===== src/rtl/pr_bus_arbiter.sv =====
// Round-robin arbiter sharing one peripheral bus between two masters, with a watchdog timeout.
// Latency: a request sampled at cycle N drives s_req at N+1; an ack at N+1 gives done at N+2.
// Backpressure: slave outputs are held until s_ack or timeout; masters hold req until their done pulse.
module pr_bus_arbiter #(
    parameter int ADDR_W  = 32,
    parameter int DATA_W  = 32,
    parameter int TIMEOUT = 255
) (
    input  logic              clk,
    input  logic              reset,
    input  logic              m0_req,
    input  logic [ADDR_W-1:0] m0_addr,
    input  logic [3:0]        m0_be,
    input  logic [DATA_W-1:0] m0_wd,
    input  logic              m0_we,
    output logic              m0_done,
    output logic [DATA_W-1:0] m0_rd,
    output logic              m0_err,
    input  logic              m1_req,
    input  logic [ADDR_W-1:0] m1_addr,
    input  logic [3:0]        m1_be,
    input  logic [DATA_W-1:0] m1_wd,
    input  logic              m1_we,
    output logic              m1_done,
    output logic [DATA_W-1:0] m1_rd,
    output logic              m1_err,
    output logic              s_req,
    output logic [ADDR_W-1:0] s_addr,
    output logic [3:0]        s_be,
    output logic [DATA_W-1:0] s_wd,
    output logic              s_we,
    input  logic              s_ack,
    input  logic [DATA_W-1:0] s_rd,
    output logic              owner
);

    localparam int CNT_W = $clog2(TIMEOUT) + 1;
    localparam logic [CNT_W-1:0] CNT_LAST = CNT_W'(TIMEOUT - 1);

    typedef enum logic [1:0] {
        IDLE = 2'd0,
        BUSY = 2'd1,
        DONE = 2'd2
    } state_t;

    state_t            state;
    logic              rrLast;
    logic [CNT_W-1:0]  cnt;

    logic              anyReq;
    logic              winner;
    logic [ADDR_W-1:0] winAddr;
    logic [3:0]        winBe;
    logic [DATA_W-1:0] winWd;
    logic              winWe;

    // On a tie the master that did not win last time gets the bus.
    assign anyReq  = m0_req | m1_req;
    assign winner  = (m0_req & m1_req) ? ~rrLast : m1_req;
    assign winAddr = winner ? m1_addr : m0_addr;
    assign winBe   = winner ? m1_be   : m0_be;
    assign winWd   = winner ? m1_wd   : m0_wd;
    assign winWe   = winner ? m1_we   : m0_we;

    always_ff @(posedge clk or negedge reset) begin
        if (!reset) begin
            state   <= IDLE;
            rrLast  <= 1'b1;
            cnt     <= '0;
            s_req   <= 1'b0;
            s_we    <= 1'b0;
            s_addr  <= '0;
            s_be    <= '0;
            s_wd    <= '0;
            owner   <= 1'b0;
            m0_done <= 1'b0;
            m0_rd   <= '0;
            m0_err  <= 1'b0;
            m1_done <= 1'b0;
            m1_rd   <= '0;
            m1_err  <= 1'b0;
        end else begin
            m0_done <= 1'b0;
            m1_done <= 1'b0;
            case (state)
                IDLE: begin
                    if (anyReq) begin
                        state  <= BUSY;
                        s_req  <= 1'b1;
                        s_addr <= winAddr;
                        s_be   <= winBe;
                        s_wd   <= winWd;
                        s_we   <= winWe;
                        owner  <= winner;
                        rrLast <= winner;
                        cnt    <= '0;
                    end
                end
                BUSY: begin
                    if (s_ack) begin
                        if (owner) begin
                            m1_rd   <= s_rd;
                            m1_err  <= 1'b0;
                            m1_done <= 1'b1;
                        end else begin
                            m0_rd   <= s_rd;
                            m0_err  <= 1'b0;
                            m0_done <= 1'b1;
                        end
                        state <= DONE;
                        s_req <= 1'b0;
                        s_we  <= 1'b0;
                    end else if (cnt == CNT_LAST) begin
                        // Slave never answered: complete with an error so the master cannot hang.
                        if (owner) begin
                            m1_rd   <= '0;
                            m1_err  <= 1'b1;
                            m1_done <= 1'b1;
                        end else begin
                            m0_rd   <= '0;
                            m0_err  <= 1'b1;
                            m0_done <= 1'b1;
                        end
                        state <= DONE;
                        s_req <= 1'b0;
                        s_we  <= 1'b0;
                    end else begin
                        cnt <= cnt + CNT_W'(1);
                    end
                end
                DONE: begin
                    state <= IDLE;
                end
                default: begin
                    state <= IDLE;
                end
            endcase
        end
    end

endmodule


===== config.mk =====
export PLATFORM = asap7
export DESIGN_NAME = pr_bus_arbiter
export DESIGN_NICKNAME = d
export VERILOG_FILES = /design/src/rtl/pr_bus_arbiter.sv
export SDC_FILE = /design/constraint.sdc
export NUM_CORES = 1
export LEC_CHECK = 0
export BUFFER_PORTS_ARGS = -buffer_cell BUFx3_ASAP7_75t_R
export CORE_ASPECT_RATIO = 2
export CORE_MARGIN = 2.5
export CORE_UTILIZATION = 38
export CORNER = WC
export CTS_BUF_LIST = BUFx4_ASAP7_75t_R BUFx8_ASAP7_75t_R
export DETAILED_ROUTE_END_ITERATION = 8
export GPL_TIMING_DRIVEN = 0
export PLACE_DENSITY = 0.66
export SETUP_SLACK_MARGIN = 30.0
export SLEW_MARGIN = 10
export SYNTH_ARGS = -nofsm -noshare
export SYNTH_HDL_FRONTEND = slang
export SYNTH_SLANG_ARGS = --single-unit

===== constraint.sdc =====
# times in ps, capacitances in fF
create_clock -name clk -period 397 [get_ports clk]
set_clock_uncertainty 20 [all_clocks]
set_input_delay 39.7 -clock clk [delete_from_list [all_inputs] [get_ports clk]]
set_output_delay 39.7 -clock clk [all_outputs]
set_load 0.5 [all_outputs]

==> metrics.txt <==
status complete, but fails checks; failing checks negative setup slack; f_max 2290 MHz; Worst Path Arrival 499 ps; GRT Util Overall 0.0874; vias 10000; pin count of the biggest net entering global routing 64; Initial DRC Count 174; clock period minus worst slack 436 ps; nets 1586; CTS buffer count 17; hold_sp m0_wd[1]; Critical R2R Capture m1_rd[3]$_DFFE_PN0P_; M4 WL post-DR 721 um; max-slew violations 0; cell row count 91; Ports 314; die width 17.4 um; worst path required time 460 ps; DRT Pass-1 Iters 4; first-pass GRT wire length 5.65 mm; DR WL/cell 2.38 um; fin crit share 1.10; core area 304 um2; vias in the first global route 9713; Clock Tree Buf Depth 2; commonest non-fill, non-tap cell in the layout BUFx3; H-tree depth 4; area of the multi-input gates 46.0 um2; CP cell instances OR4x1, OA31x2, OR3x2, BUFx6f, AO32x1, BUFx3; Hold EP s_wd[1]$_DFFE_PN0P_; Fillers 1438; Setup crit start cnt[7]$_DFFE_PN0P_; pwr/cell area 11300 nW/um2; synth warn 1; Hold Path Class input pin to register; Vias/cell 6.24; setup violators final 130; Seq. cell area 57.2 um2; worst-margin pin slew 234 ps; Synth Instances 741; Crit Path Max Fanout 10; Worst setup EP type register; M3 Routed Length 1.70 mm; Place WS -81.5 ps; Post-Synthesis Cell Area 117 um2; Top delay family on crit path simple AND/OR/NAND/NOR gates; CTS tree built; synthesis-stage register bit count 151; crit-path max cell delay 111 ps; Post-Route WL 3.82 mm; Placer Congestion 0.576; Fin. Hold Viols 0; most frequent cells in the layout BUFx3, BUFx2, INVx1, DFFASRHQNx1, TIEHIx1; DP Area 159 um2; Mean Syn Cell Area 0.158 um2; diode count 0; Routed Antenna Nets 0; # port buffers 312; top_reg_cell synth DFFASRHQNx1; worst skew pair latency 93 ps; R2R cell count 6; sequential area share after synthesis 0.488; hold depth 4; unrepaired setup endpoints after global routing true; Cell variety after synth 30; worst relative slew slack 0.269; Area Growth Syn to Fin 54.0%; worst r2r src cnt[7]$_DFFE_PN0P_; Die Span Y 29.9 um; clk slew on worst S/H paths 27 ps; Max VDD drop 0.00377 V; CTS root buf BUFx8; Design Area, Final 181 um2; # DRC 0; share of cells above drive strength 1 0.601; critical path class register to register; M2 WL 1.23 mm; CP max stage cell DFFASRHQNx1; DIE AREA 520 um2; R2R setup slack -39 ps; leak pwr 1930 nW; clock sinks 151; Overflow after GRT 0; max_cap viols 0; CP Launch Type register; critical path buffer and inverter count 2; post-DP HPWL 2.96 mm; worst setup margin -39.0 ps; ys async rst share 1.00; Initial Util 0.386
## worst max path at each step
| stage | to | cells past startpoint |
|---|---|---|
| after detailed placement | m1_rd[28]$_DFFE_PN0P_ | 6 |
| final | m1_rd[3]$_DFFE_PN0P_ | 6 |
| after global routing | m1_rd[3]$_DFFE_PN0P_ | 6 |
| after CTS | m1_rd[3]$_DFFE_PN0P_ | 6 |
| after floorplan | m1_rd[0]$_DFFE_PN0P_ | 6 |
| after global placement | m1_rd[22]$_DFFE_PN0P_ | 6 |
## cell type report
type | instances | share of cell area
tie | 151 | 0.0365
clock inverter | 9 | 0.00460
sequential | 151 | 0.317
tap | 182 | 0.0294
buffer | 97 | 0.0563
timing repair buffer | 500 | 0.244
clock buffer | 22 | 0.0209
multi-input combinational | 337 | 0.254
inverter | 156 | 0.0378
## state kept, by name (all words and copies together) (netlist names), 2 cells and up
name    count
s_wd       32
m0_rd      32
m1_rd      32
state       2
cnt         9
s_addr     32
s_be        4
## timing repair
action | CTS | global route
setup endpoints to repair | 149 | 150
hold buffers | 140 | 6
resized for setup | 84 | 3
setup buffers | 25 | 4
hold endpoints to repair | 224 | 6
cloned | 12 | 0
pin swaps | 12 | 5
## cells in the mapped netlist, types with 5 or more instances
cell,instances,share of area
AND2x2,6,0.0045
AND3x1,5,0.0037
AO211x2,68,0.14
AO21x1,14,0.010
AO22x1,32,0.036
AO32x1,33,0.033
BUFx2,65,0.040
BUFx3,29,0.022
DFFASRHQNx1,151,0.49
INVx1,156,0.058
NOR2x1,5,0.0037
OA211x2,72,0.072
OA21x2,69,0.060
OR3x1,8,0.0060
## through the flow
stage               power (W)  instances  TNS [ps]  utilization  hold WS (ps)
floorplan             0.00126        891     -1541            -         -23.1
global placement      0.00164       1385     -5290        0.519          53.7
detailed placement    0.00164       1387     -5388        0.523          32.6
CTS                   0.00206       1595     -2471        0.592        0.0281
global route          0.00212       1605     -3438        0.595         0.210
finish                0.00204       1605     -2130        0.595          5.96
## power breakdown
group | leakage, nW | switching, W | internal [W]
registers | 363 | 0.0000479 | 0.000589
logic | 1480 | 0.000452 | 0.000661
clock network | 84.7 | 0.000133 | 0.000152
total | 1930 | 0.000633 | 0.00140
## layer usage
| layer | vias to the layer above | global-route usage | share of wire |
|---|---|---|---|
| M4 | 121 | 0.0714 | 0.19 |
| M2 | 5358 | 0.163 | 0.32 |
| M6 | 0 | 0 | 0 |
| M5 | 0 | 0.0303 | 0.044 |
| M7 | - | 0 | 0 |
| M1 | 3740 | - | - |
| M3 | 789 | 0.167 | 0.45 |
## logic make-up after synthesis
family	after synthesis	share of synthesized area
buf+inv	253	0.124
compound gates	295	0.355
simple gates	41	0.0333
flops	151	0.488
other cells	1	0.000373
## worst min-delay path: cells and delay by family
| kind | cells | cell delay (ps) |
|---|---|---|
| buffers and inverters | 2 | 48 |
| AOI/OAI and AO/OA | 2 | 57 |
No activity file was read; power rests on OpenSTA's default activity.
